$ cat src/rtl/mmv_ram_test_sequencer.sv
// Sequences a set of RAM test engines one at a time: the selected engine owns the shared
// memory master port while it runs, and its faults and watchdog expiries are tallied.
module mmv_ram_test_sequencer #(
    parameter int AWIDTH  = 8,
    parameter int DWIDTH  = 8,
    parameter int NTESTS  = 2,
    parameter int ECNTW   = 16,
    parameter int TOWIDTH = 20
) (
    input  logic                     clk,
    input  logic                     reset,
    input  logic                     clear,
    input  logic                     start,
    input  logic [NTESTS-1:0]        test_ena,
    output logic                     ready,
    output logic                     done,
    output logic                     pass,
    output logic                     fault,
    output logic                     timeout,
    output logic [ECNTW-1:0]         err_cnt,
    output logic [2:0]               cur_test,
    output logic [NTESTS-1:0]        t_clear,
    output logic [NTESTS-1:0]        t_start,
    input  logic [NTESTS-1:0]        t_ready,
    input  logic [NTESTS-1:0]        t_fault,
    input  logic [NTESTS-1:0]        t_done,
    input  logic [NTESTS*AWIDTH-1:0] t_addr,
    input  logic [NTESTS-1:0]        t_wreq,
    input  logic [NTESTS*DWIDTH-1:0] t_wdat,
    input  logic [NTESTS-1:0]        t_rreq,
    output logic [DWIDTH-1:0]        t_rdat,
    output logic [NTESTS-1:0]        t_rval,
    output logic [NTESTS-1:0]        t_busy,
    output logic [AWIDTH-1:0]        m_addr,
    output logic                     m_wreq,
    output logic [DWIDTH-1:0]        m_wdat,
    output logic                     m_rreq,
    input  logic [DWIDTH-1:0]        m_rdat,
    input  logic                     m_rval,
    input  logic                     m_busy
);

    localparam int SELW = (NTESTS > 1) ? $clog2(NTESTS) : 1;
    // Watchdog fires on the edge where the counter would reach all ones.
    localparam logic [TOWIDTH-1:0] WD_LAST = ~TOWIDTH'(1);

    typedef enum logic [2:0] {
        IDLE, SELECT, LAUNCH, RUN, DRAIN, FINISH
    } state_t;

    state_t              state;
    logic [SELW-1:0]     sel;
    logic [NTESTS-1:0]   ena_reg;
    logic [TOWIDTH-1:0]  wd;
    logic [1:0]          dcnt;

    logic [NTESTS-1:0]   sel_oh;
    logic                active;
    logic                fault_hit;
    logic                wd_hit;
    logic [1:0]          inc;
    logic [ECNTW:0]      err_sum;
    logic [ECNTW-1:0]    err_nxt;
    logic [SELW-1:0]     nxt_sel;
    logic                nxt_found;

    assign sel_oh    = NTESTS'(1) << sel;
    assign active    = (state == LAUNCH) || (state == RUN) || (state == DRAIN);
    assign fault_hit = ((state == RUN) || (state == DRAIN)) && t_fault[sel];
    assign wd_hit    = ((state == LAUNCH) || (state == RUN)) && (wd == WD_LAST);
    assign inc       = {1'b0, fault_hit} + {1'b0, wd_hit};
    assign err_sum   = {1'b0, err_cnt} + (ECNTW+1)'(inc);
    assign err_nxt   = err_sum[ECNTW] ? '1 : err_sum[ECNTW-1:0];

    // Lowest enabled engine at or above the current index.
    always_comb begin
        nxt_sel   = '0;
        nxt_found = 1'b0;
        for (int i = NTESTS - 1; i >= 0; i--) begin
            if (ena_reg[i] && (i >= int'(sel))) begin
                nxt_sel   = SELW'(i);
                nxt_found = 1'b1;
            end
        end
    end

    always_ff @(posedge clk) begin
        done    <= 1'b0;
        fault   <= 1'b0;
        t_start <= '0;
        t_clear <= '0;
        if (reset) begin
            state   <= IDLE;
            sel     <= '0;
            ena_reg <= '0;
            err_cnt <= '0;
            wd      <= '0;
            dcnt    <= '0;
            pass    <= 1'b0;
            timeout <= 1'b0;
        end else if (clear) begin
            state   <= IDLE;
            sel     <= '0;
            ena_reg <= '0;
            wd      <= '0;
            dcnt    <= '0;
            timeout <= 1'b0;
            t_clear <= '1;
        end else begin
            if (fault_hit || wd_hit)
                err_cnt <= err_nxt;
            fault <= fault_hit;
            case (state)
                IDLE: begin
                    if (start) begin
                        ena_reg <= test_ena;
                        err_cnt <= '0;
                        timeout <= 1'b0;
                        pass    <= 1'b0;
                        sel     <= '0;
                        state   <= SELECT;
                    end
                end
                SELECT: begin
                    if (nxt_found) begin
                        sel   <= nxt_sel;
                        wd    <= '0;
                        state <= LAUNCH;
                    end else begin
                        state <= FINISH;
                    end
                end
                LAUNCH: begin
                    wd <= wd + 1'b1;
                    if (wd_hit) begin
                        t_clear <= sel_oh;
                        timeout <= 1'b1;
                        dcnt    <= '0;
                        state   <= DRAIN;
                    end else if (t_ready[sel]) begin
                        t_start <= sel_oh;
                        state   <= RUN;
                    end
                end
                RUN: begin
                    wd <= wd + 1'b1;
                    if (wd_hit) begin
                        t_clear <= sel_oh;
                        timeout <= 1'b1;
                        dcnt    <= '0;
                        state   <= DRAIN;
                    end else if (t_done[sel]) begin
                        dcnt  <= '0;
                        state <= DRAIN;
                    end
                end
                DRAIN: begin
                    // Port stays with this engine so late read data still lands.
                    if (dcnt == 2'd3) begin
                        ena_reg[sel] <= 1'b0;
                        state        <= SELECT;
                    end else begin
                        dcnt <= dcnt + 2'd1;
                    end
                end
                FINISH: begin
                    done  <= 1'b1;
                    pass  <= (err_cnt == '0) && !timeout;
                    state <= IDLE;
                end
                default: state <= IDLE;
            endcase
        end
    end

    assign ready    = (state == IDLE);
    assign cur_test = 3'(sel);

    assign m_addr = t_addr[int'(sel)*AWIDTH +: AWIDTH];
    assign m_wdat = t_wdat[int'(sel)*DWIDTH +: DWIDTH];
    assign m_wreq = active && t_wreq[sel];
    assign m_rreq = active && t_rreq[sel];
    assign t_rdat = m_rdat;

    // Unselected engines see a permanently busy port and never see read valid.
    for (genvar g = 0; g < NTESTS; g++) begin : g_lane
        assign t_rval[g] = (sel == SELW'(g)) && m_rval;
        assign t_busy[g] = (sel == SELW'(g)) ? m_busy : 1'b1;
    end

endmodule
$ cat config.mk
export PLATFORM = ihp-sg13g2
export DESIGN_NAME = mmv_ram_test_sequencer
export DESIGN_NICKNAME = d
export VERILOG_FILES = /design/src/rtl/mmv_ram_test_sequencer.sv
export SDC_FILE = /design/constraint.sdc
export NUM_CORES = 1
export LEC_CHECK = 0
export ABC_AREA = 1
export BUFFER_PORTS_ARGS = -buffer_cell sg13g2_buf_1
export CORE_ASPECT_RATIO = 1.2
export CORE_MARGIN = 20
export CORE_UTILIZATION = 48
export CTS_CLUSTER_SIZE = 7
export DETAILED_ROUTE_END_ITERATION = 16
export GPL_ROUTABILITY_DRIVEN = 0
export PLACE_DENSITY = 0.78
export RECOVER_POWER = 50
export SETUP_SLACK_MARGIN = 0.15
export SLEW_MARGIN = 10
export SYNTH_ARGS = -nofsm -noshare
export SYNTH_HDL_FRONTEND = slang
export SYNTH_SLANG_ARGS = --single-unit
export TNS_END_PERCENT = 5
$ cat constraint.sdc
create_clock -name clk -period 2.3 [get_ports clk]
set_clock_uncertainty 0.15 [all_clocks]
set_input_delay 0.115 -clock clk [delete_from_list [all_inputs] [get_ports clk]]
set_output_delay 0.115 -clock clk [all_outputs]
set_load 0.1 [all_outputs]
==> impl_metrics.tcl, run 1 <==
set metrics [dict create \
    grt_pass1_vias 2985 \
    die_h_um 162 \
    cts_buffers 9 \
    ys_ff_latch 52 \
    pwr-share-seq_pct 68.0 \
    r2r_start "state[1]$_SDFFE_PP0P_" \
    tightest_slew_ns 0.462 \
    netlist_top_cells_count "nand2_1, dfrbpq_1, nor2_1" \
    fp.dieW_um 142 \
    synth.avg_cell_area_sq_um 13.9 \
    design_area_sq_mm 0.00748 \
    drc 0 \
    combPwrFrac_pct 12.1 \
    syn_area_sq_mm 0.00595 \
    synth.area.mux_share_pct 4.88 \
    antenna_left 0 \
    yosysSeqAreaShare_pct 42.8 \
    power.leakage_nw 302 \
    slowest_delay_ns 0.22 \
    dr_wl_metal4_um 699 \
    rsz0062_at_grt "yes" \
    min_path_type "input pin to register" \
    metal2_length_um 7940 \
    peakVddDrop_mv 3.36 \
    finalCritPeriodShare_pct 95.5 \
    ys.flop_type "dfrbpq_1" \
    pwr_density_cell_mw_per_mm2 242 \
    critPathTopFamily "simple AND/OR/NAND/NOR gates" \
    cts_tree "done" \
    p_total_mw 1.81 \
    finalMaxSlewViolations 0 \
    criticalPathCategory "register to register" \
    p_switching_uw 369 \
    grt_overflow 0 \
    grt_first_pass_wirelength_um 19300 \
    cp_common_cell "nand2_2" \
    cp_num_cells 17 \
    cp_slowest_cell "dfrbpq_2" \
    num-nets-final 669 \
    core_sq_mm 0.0119 \
    setup_viol 0 \
    p_int_mw 1.44 \
    first_pass_iters 4 \
    dieArea_sq_mm 0.0229 \
    yosys_warnings 1 \
    antenna_found_initial 0 \
    hold_depth 3 \
    netlist.area_leader.share_pct 42.8 \
    reg_top3 "wd (20), err_cnt (16), state (3)" \
    place_ws_ns 0.0669 \
    yosys-top-cells-area "dfrbpq_1, nand2_1, nor2_1" \
    r2r_cells 17 \
    well_tap_count 0 \
    drt_wl_total_um 13000 \
    ctsRootBufferMaster "buf_4" \
    hold_violations 0 \
    via_per_inst 5.37 \
    io_pins 116 \
    relSlewSlack_pct 81.6 \
    nFillCells 656 \
    p_sw_share_pct 20.4 \
    endpoint_kind "register" \
    place_hpwl_um 10500 \
    postPlaceCellArea_sq_mm 0.00703 \
    start_util_pct 50.1 \
    grt_max_degree 9 \
    clkSlewWorstSetupHoldPaths_ns 0.05 \
    crit_arrival_ns 2.16 \
    whs_ns 0.0367 \
    grt.total_usage_pct 7.40 \
    port_buffers 97 \
    drive_gt1_share_pct 13.8 \
    top_register "wd" \
    min_period_ns 2.20 \
    max_freq_mhz 455 \
    worstPathRequired_ns 2.27 \
    path_cells "nor2_2 -> nand2_2 -> nand2_2 -> nand2_2 -> nor2_2 -> a21oi_2 -> nor3_2 -> nand4_1 -> nor3_2 -> nand4_1 -> buf_2 -> nor3_2 -> nand4_1 -> buf_2 -> nand2_2 -> nand2_2 -> a21oi_2" \
    timing.final.ws_setup_ns 0.103 \
    yosys.cell_types.count 29 \
    max_cap_viol_count 0 \
    worstReg2RegEnd "err_cnt[13]$_SDFFE_PP0N_" \
    synth-simple-area-share_pct 32.9 \
    clock_power_share_pct 19.8 \
    syn_to_final_growth_pct 25.7 \
    rrSetupSlack_ns 0.10 \
    holdPathEnd "err_cnt[13]$_SDFFE_PP0N_" \
    drv_fanout 0 \
    synth_compound_area_share_pct 9.70 \
    cp_max_fo 6 \
    fin_util_pct 63.0 \
    wl_per_cell_um 21.1 \
    rows 31 \
    num_vias 3305 \
    largest_reg_flops 20 \
    synth_xor_xnor_area_share_pct 1.95 \
    drtIter0Drc 256 \
    status "complete, no violations" \
    route.metal3.wl_um 4340 \
    hold_path_startpoint "reset" \
    synth_most_common_cell "nand2_1" \
    cts.sinks 52 \
    antenna_cells 0 \
    cts_max_level 3 \
    cts_buffer_depth 2 \
    worstSetupStartpointType "register" \
    synth_area_leader_cell "dfrbpq_1" \
    insertion_delay_ns 0.24 \
    cp_num_buf_inv 2 \
    syn_inst 429 \
    synth_comb_area_leader "simple AND/OR/NAND/NOR gates" \
]
[power by group through the flow]
stage / Combinational (mW) / Sequential [mW] / Clock [mW]
after floorplan: 0.180 / 1.25 / 0
after global placement: 0.207 / 1.25 / 0
after detailed placement: 0.209 / 1.25 / 0
after CTS: 0.215 / 1.23 / 0.370
after global routing: 0.236 / 1.23 / 0.406
final: 0.220 / 1.23 / 0.359
[worst register-to-register path, stage by stage, from the launching register on]
cell and delay (ns):
dfrbpq_2 0.22, nor2_2 0.10, nand2_2 0.10, nand2_2 0.05, nand2_2 0.07, nor2_2 0.07
a21oi_2 0.06, nor3_2 0.10, nand4_1 0.17, nor3_2 0.15, nand4_1 0.11, buf_2 0.11
nor3_2 0.11, nand4_1 0.19, buf_2 0.16, nand2_2 0.04, nand2_2 0.05, a21oi_2 0.08
[per-layer routing]
layer	global-route usage [%]	part of all wire (%)	up-vias
Metal5	0	0	-
Metal4	0.203	5.4	0
Metal3	9.22	33	132
Metal1	-	-	1742
Metal2	21.7	61	1431
[layout by cell type, fill, tap and decap left out, types with 13 or more instances in the layout]
cell,netlist,final
a21oi_1,25,23
a21oi_2,11,13
buf_1,19,133
dfrbpq_1,52,38
dfrbpq_2,0,14
inv_1,45,49
mux2_1,16,16
nand2_1,72,64
nand2_2,24,32
nand3_1,13,13
nor2_1,46,44
nor3_1,25,25
o21ai_1,15,15
tiehi,1,52
[cells by family after synthesis]
family | Yosys count
XOR/XNOR | 8
AO/OA/AOI/OAI | 55
flip-flops | 52
multiplexers | 16
other | 2
buffers and inverters | 69
AND/OR/NAND/NOR | 227
[cell type report]
type / count / area, sq um / area share, %
timing repair buffer: 141 / 1090 / 14.6
inverter: 47 / 263 / 3.52
clock inverter: 4 / 21.8 / 0.291
clock buffer: 11 / 145 / 1.94
multi-input combinational: 306 / 2990 / 40.0
sequential: 52 / 2570 / 34.4
tie: 54 / 392 / 5.24
[stage by stage]
stage                     setup TNS, ns  instances
after floorplan                  -0.932        481
after global placement                0        580
after detailed placement              0        580
after CTS                             0        603
after global routing            -0.0144        615
final                                 0        615
[how the worst max path moves through the flow]
stage,startpoint,to,slack [ns]
final,state[1]$_SDFFE_PP0P_,err_cnt[13]$_SDFFE_PP0N_,0.10
after global routing,state[1]$_SDFFE_PP0P_,err_cnt[13]$_SDFFE_PP0N_,-0.01
after CTS,wd[12]$_SDFFE_PP0P_,err_cnt[8]$_SDFFE_PP0N_,0.16
after detailed placement,state[1]$_SDFFE_PP0P_,err_cnt[8]$_SDFFE_PP0N_,0.07
after global placement,state[1]$_SDFFE_PP0P_,err_cnt[8]$_SDFFE_PP0N_,0.22
after floorplan,state[1]$_SDFFE_PP0P_,err_cnt[8]$_SDFFE_PP0N_,-0.1
[what timing repair did]
| item | 4_1_cts | 5_1_grt |
|---|---|---|
| setup buffers | 3 | 12 |
| pin swaps | 1 | 11 |
| hold endpoints to repair | 4 | 0 |
| hold buffers | 5 | 0 |
| resized for setup | 4 | 28 |
| setup endpoints to repair | 15 | 18 |
(Power assumes the default switching activity.)
==> run 2: changes to the inputs <==
--- a/config.mk
+++ b/config.mk
@@ -5,15 +5,14 @@
 export SDC_FILE = /design/constraint.sdc
 export NUM_CORES = 1
 export LEC_CHECK = 0
-export ABC_AREA = 1
 export BUFFER_PORTS_ARGS = -buffer_cell sg13g2_buf_1
 export CORE_ASPECT_RATIO = 1.2
 export CORE_MARGIN = 20
-export CORE_UTILIZATION = 48
+export CORE_UTILIZATION = 47
 export CTS_CLUSTER_SIZE = 7
 export DETAILED_ROUTE_END_ITERATION = 16
 export GPL_ROUTABILITY_DRIVEN = 0
-export PLACE_DENSITY = 0.78
+export PLACE_DENSITY = 0.77
 export RECOVER_POWER = 50
 export SETUP_SLACK_MARGIN = 0.15
 export SLEW_MARGIN = 10
==> run 2 against run 1 <==
- utilization fell by 4.0 points
- design area fell by 7.6%
- critical path depth fell by 9
- via count fell by 8.8%
- worst hold slack got worse by 0.0063 ns
- sequential cell count did not move
- non-clock buffer count fell by 25
- clock-buffer cell count fell by 2
- critical endpoint is now err_cnt[15]$_SDFFE_PP0N_
- clock power fell by 4%
- fmax rose by 11%
- sequential share of layout area rose by 2.5 points
==> impl_metrics.tcl, run 2 <==
set metrics [dict create \
    yosys.cell_types.count 37 \
    cp_max_fo 8 \
    via_per_inst 5.75 \
    well_tap_count 0 \
    yosysSeqAreaShare_pct 44.9 \
    syn_to_final_growth_pct 21.8 \
    max_freq_mhz 504 \
    yosys_warnings 1 \
    drc 0 \
    syn_area_sq_mm 0.00567 \
    max_cap_viol_count 0 \
    fin_cells 524 \
    grt_overflow 0 \
    relSlewSlack_pct 81.5 \
    tightest_slew_ns 0.463 \
    die_h_um 160 \
    layout_common_cells "buf_1, dfrbpq_1, tiehi" \
    first_pass_iters 4 \
    syn_inst 366 \
    fp.dieW_um 140 \
    power.leakage_nw 321 \
    ys_ff_latch 52 \
    port_buffers 97 \
    num-nets-final 580 \
    insertion_delay_ns 0.23 \
    netlist.area_leader.share_pct 44.9 \
    rows 31 \
    hold_path_startpoint "clear" \
    hold_violations 0 \
    finalCritPeriodShare_pct 86.3 \
    top_register "wd" \
    path_cells "nor2b_1 -> a22oi_1 -> nor4_1 -> a221oi_1 -> nor2_2 -> buf_1 -> nand4_1 -> a21oi_1" \
    layout_commonest_cell "buf_1" \
    grt_pass1_vias 2889 \
    cts.sinks 52 \
    r2r_start "state[1]$_SDFFE_PP0P_" \
    reg_top3 "wd (20), err_cnt (16), state (3)" \
    rsz0062_at_grt "no" \
    endpoint_kind "register" \
    drtIter0Drc 163 \
    core_sq_mm 0.0117 \
    antenna_cells 0 \
    grt_max_degree 9 \
    cts_buffers 9 \
    rrSetupSlack_ns 0.32 \
    nFillCells 657 \
    synth_area_leader_cell "dfrbpq_1" \
    worstPathRequired_ns 2.25 \
    antenna_left 0 \
    min_period_ns 1.98 \
    crit_arrival_ns 1.94 \
    place_hpwl_um 10100 \
    antenna_found_initial 0 \
    cts_buffer_depth 2 \
    drv_fanout 0 \
    setup_viol 0 \
    yosys-top-cells-area "dfrbpq_1, mux2_1, nor2_1" \
    synth.avg_cell_area_sq_um 15.5 \
    synth_most_common_cell "dfrbpq_1" \
    ctsRootBufferMaster "buf_4" \
    dieArea_sq_mm 0.0225 \
    hold_depth 3 \
    io_pins 116 \
    dpl.cell_count 506 \
    drt_wl_total_um 12300 \
    r2r_cells 8 \
    cts_max_level 3 \
    tns_ns 0 \
    worstSetupStartpointType "register" \
    slowest_delay_ns 0.27 \
    holdPathEnd "t_clear[1]$_SDFF_PP0_" \
    num_vias 3015 \
    finalMaxSlewViolations 0 \
    status "complete, no violations" \
    cp_slowest_cell "dfrbpq_1" \
    postCtsResizedCells 0 \
    largest_reg_flops 20 \
    worstReg2RegEnd "err_cnt[15]$_SDFFE_PP0N_" \
    wl_per_cell_um 23.4 \
    ys.flop_type "dfrbpq_1" \
    start_util_pct 48.5 \
    min_path_type "input pin to register" \
    drive_gt1_share_pct 3.82 \
    grt.total_usage_pct 7.50 \
    pwr_density_cell_mw_per_mm2 252 \
    criticalPathCategory "register to register" \
    peakVddDrop_mv 3.69 \
    grt_first_pass_wirelength_um 19200 \
    cts_tree "done" \
    netlist_top_cells_count "dfrbpq_1, nor2_1, nand2_1" \
    clkSlewWorstSetupHoldPaths_ns 0.05 \
    p_total_mw 1.74 \
]
==> run 2: logic make-up (layout without fill, tap and decap cells) <==
logic type,Yosys count,in the layout,synth area share (%)
and+or+nand+nor,176,176,28.9
AOI/OAI and AO/OA,63,63,11.3
DFF,52,52,44.9
buffers and inverters,38,144,4.57
muxes,18,18,5.76
xor gates and xnor gates,17,17,4.35
other,2,54,0.256
==> run 2: worst max-delay path by stage <==
stage                                     endpoint               startpoint  slack, ns
after floorplan            err_cnt[8]$_SDFFE_PP0N_  err_cnt[6]$_SDFFE_PP0N_       0.39
after global placement     err_cnt[8]$_SDFFE_PP0N_    state[1]$_SDFFE_PP0P_       0.52
after detailed placement  err_cnt[15]$_SDFFE_PP0N_    state[1]$_SDFFE_PP0P_       0.41
after CTS                                   m_wreq         sel$_SDFFE_PP0P_       0.35
after global routing       err_cnt[9]$_SDFFE_PP0N_    state[1]$_SDFFE_PP0P_       0.13
final                     err_cnt[15]$_SDFFE_PP0N_    state[1]$_SDFFE_PP0P_       0.32
==> run 2: metal layers <==
metal	wire length, um	GRT usage [%]	part of all wire [%]
Metal3	4550	9.39	37
Metal5	0	0	0
Metal2	7250	22.2	59
Metal4	488	0	4.0
==> run 2: timing repair <==
item,in CTS,in global routing
hold buffers,5,0
setup buffers,0,0
hold endpoints to repair,8,0
==> run 2: report_power, final <==
part / internal, mW / switching (mW)
Combinational: 0.0424 / 0.132
Clock: 0.150 / 0.194
Sequential: 1.22 / 0.00200
Total: 1.41 / 0.328
==> run 2: final cells by class <==
type / instances / area (sq um) / share of cell area (%)
Sequential cell: 52 / 2550 / 36.9
Timing Repair Buffer: 116 / 887 / 12.8
Clock inverter: 4 / 21.8 / 0.315
Clock buffer: 9 / 131 / 1.89
Multi-Input combinational cell: 274 / 2850 / 41.2
Tie cell: 54 / 392 / 5.67
Inverter: 15 / 81.6 / 1.18
==> run 2: critical path, delay by kind of cell, from the launching register on <==
family                 cells  cell delay [ns]
DFF                        1             0.27
AOI/OAI and AO/OA          3             0.58
buffers and inverters      1             0.17
and+or+nand+nor            4             0.68
==> run 2: per-stage QoR <==
stage	worst slack, ns	utilization, %	area [sq um]	hold slack [ns]
CTS	0.345	59.1	6920	0.0140
global placement	0.522	57.1	6680	0.0804
global route	0.126	59.0	6910	0.0304
finish	0.315	59.0	6910	0.0304
floorplan	0.388	-	6060	0.0177
detailed placement	0.407	57.1	6680	0.0804
==> run 3: changes to the inputs <==
--- a/config.mk
+++ b/config.mk
@@ -14,7 +14,7 @@
 export GPL_ROUTABILITY_DRIVEN = 0
 export PLACE_DENSITY = 0.77
 export RECOVER_POWER = 50
-export SETUP_SLACK_MARGIN = 0.15
+export SETUP_SLACK_MARGIN = 0.5
 export SLEW_MARGIN = 10
 export SYNTH_ARGS = -nofsm -noshare
 export SYNTH_HDL_FRONTEND = slang
==> run 3 against run 2 <==
- design area rose by 1.9%
- via count barely moved
- total power rose by 1.4%
- combinational power barely moved
- critical endpoint is now err_cnt[2]$_SDFFE_PP0N_
- largest power group unchanged
- highest routed layer unchanged
==> impl_metrics.tcl, run 3 (synthesized netlist as in run 2, its figures left out) <==
set metrics [dict create \
    worstSetupStartpoint "err_cnt[4]$_SDFFE_PP0N_" \
    fp.dieW_um 140 \
    tns_ns 0 \
    peakVddDrop_mv 2.64 \
    finalMaxSlewViolations 0 \
    status "complete, no violations" \
    num-nets-final 592 \
    place_hpwl_um 9900 \
    drv_fanout 0 \
    syn_to_final_growth_pct 24.1 \
    antenna_left 0 \
    num_vias 3014 \
    grt.total_usage_pct 7.62 \
    finalCritPeriodShare_pct 77.3 \
    p_sw_share_pct 19.1 \
    core_sq_mm 0.0117 \
    grt_max_degree 9 \
    cp_num_buf_inv 0 \
    cp_slowest_cell "dfrbpq_1" \
    max_cap_viol_count 0 \
    antenna_found_initial 0 \
    path_cells "and4_1 -> and4_1 -> and2_1 -> and4_1 -> nand2b_2 -> and4_1 -> nor3_1" \
    dieArea_sq_mm 0.0225 \
    antenna_cells 0 \
    critPathTopFamily "simple AND/OR/NAND/NOR gates" \
    worstPathRequired_ns 2.26 \
    rrSetupSlack_ns 0.52 \
    combPwrFrac_pct 10.0 \
    layout_commonest_cell "buf_1" \
    hold_path_startpoint "start" \
    grt_pass1_vias 2951 \
    hold_violations 0 \
    insertion_delay_ns 0.24 \
    cts.sinks 52 \
    holdPathEnd "ena_reg[1]$_SDFFE_PP0P_" \
    crit_arrival_ns 1.74 \
    cp_common_cell "and4_1" \
    grt_overflow 0 \
    slowest_delay_ns 0.26 \
    port_buffers 97 \
    clock_power_share_pct 20.7 \
    pwr_density_cell_mw_per_mm2 251 \
    worstReg2RegEnd "err_cnt[2]$_SDFFE_PP0N_" \
    rows 31 \
    cp_max_fo 8 \
    cts_max_level 3 \
    drt_wl_total_um 12300 \
    cts_tree "done" \
    tightest_slew_ns 0.435 \
    ctsRootBufferMaster "buf_4" \
    die_h_um 160 \
    r2r_start "err_cnt[4]$_SDFFE_PP0N_" \
    drtIter0Drc 152 \
    r2r_cells 7 \
    via_per_inst 5.59 \
    cts_buffer_depth 2 \
    whs_ns 0.0730 \
    criticalPathCategory "register to register" \
    p_int_mw 1.43 \
    start_util_pct 48.5 \
    hold_depth 4 \
    p_switching_uw 337 \
    endpoint_kind "register" \
    worstSetupStartpointType "register" \
    pwr-share-seq_pct 69.2 \
    first_pass_iters 4 \
    max_freq_mhz 563 \
    min_period_ns 1.78 \
    min_path_type "input pin to register" \
    top_register "wd" \
    rsz0062_at_grt "yes" \
    wl_per_cell_um 22.8 \
    largest_reg_flops 20 \
    reg_top3 "wd (20), err_cnt (16), state (3)" \
    cts_buffers 9 \
    power.leakage_nw 306 \
    grt_first_pass_wirelength_um 19400 \
    io_pins 116 \
    well_tap_count 0 \
    clkSlewWorstSetupHoldPaths_ns 0.05 \
    drc 0 \
    relSlewSlack_pct 82.7 \
    drive_gt1_share_pct 4.08 \
    setup_viol 0 \
    layout_common_cells "buf_1, tiehi, dfrbpq_1" \
]
## run 3: routing by layer
layer	wire length [um]	global-route usage, %	vias to the layer above
Metal1	-	-	1603
Metal2	7390	21.9	1345
Metal3	4560	9.99	66
Metal4	357	0	0
Metal5	0	0	-
## run 3: cell type report
| class | instances | area, sq um |
|---|---|---|
| repair buffers | 128 | 992 |
| flip-flops and latches | 52 | 2550 |
| tie cells | 54 | 392 |
| clock inverters | 4 | 21.8 |
| multi-input cells | 274 | 2850 |
| fillers | 686 | 4660 |
| clock buffers | 12 | 152 |
| inverters | 15 | 81.6 |
## run 3: what timing repair did
action	in CTS	in global routing
endpoints found under the hold margin	8	0
setup endpoints to repair	13	19
setup buffers	3	7
hold buffers	7	0
gates resized for setup	0	3
pin swaps	2	3
## run 3: metrics by stage
stage               utilization, %  std cells  instance area, sq um  setup WS, ns  total power, mW
global placement              57.2        506                  6700         0.506             1.41
global route                  60.2        539                  7040         0.419             1.83
finish                        60.2        539                  7040         0.523             1.77
detailed placement            57.2        506                  6700         0.422             1.41
floorplan                        -        418                  6070         0.534             1.40
CTS                           59.9        532                  7010         0.453             1.78
## run 3: tightest hold or removal path: cells and delay by family
kind                   cells  cell delay (ns)
AO/OA/AOI/OAI              1             0.05
AND/OR/NAND/NOR            2             0.19
buffers and inverters      1             0.07
## run 3: how the worst max path moves through the flow
stage,depth (start not counted),to,slack [ns]
finish,7,err_cnt[2]$_SDFFE_PP0N_,0.52
global route,7,err_cnt[0]$_SDFFE_PP0N_,0.42
CTS,8,err_cnt[15]$_SDFFE_PP0N_,0.45
detailed placement,8,err_cnt[15]$_SDFFE_PP0N_,0.42
global placement,8,err_cnt[8]$_SDFFE_PP0N_,0.51
floorplan,8,err_cnt[15]$_SDFFE_PP0N_,0.53
## run 3: power by group through the flow
| stage | Combinational [mW] | Sequential [mW] | Clock (mW) |
|---|---|---|---|
| finish | 0.177 | 1.22 | 0.366 |
| global route | 0.191 | 1.22 | 0.420 |
| CTS | 0.176 | 1.22 | 0.384 |
| detailed placement | 0.168 | 1.24 | 0 |
| global placement | 0.167 | 1.24 | 0 |
| floorplan | 0.148 | 1.25 | 0 |
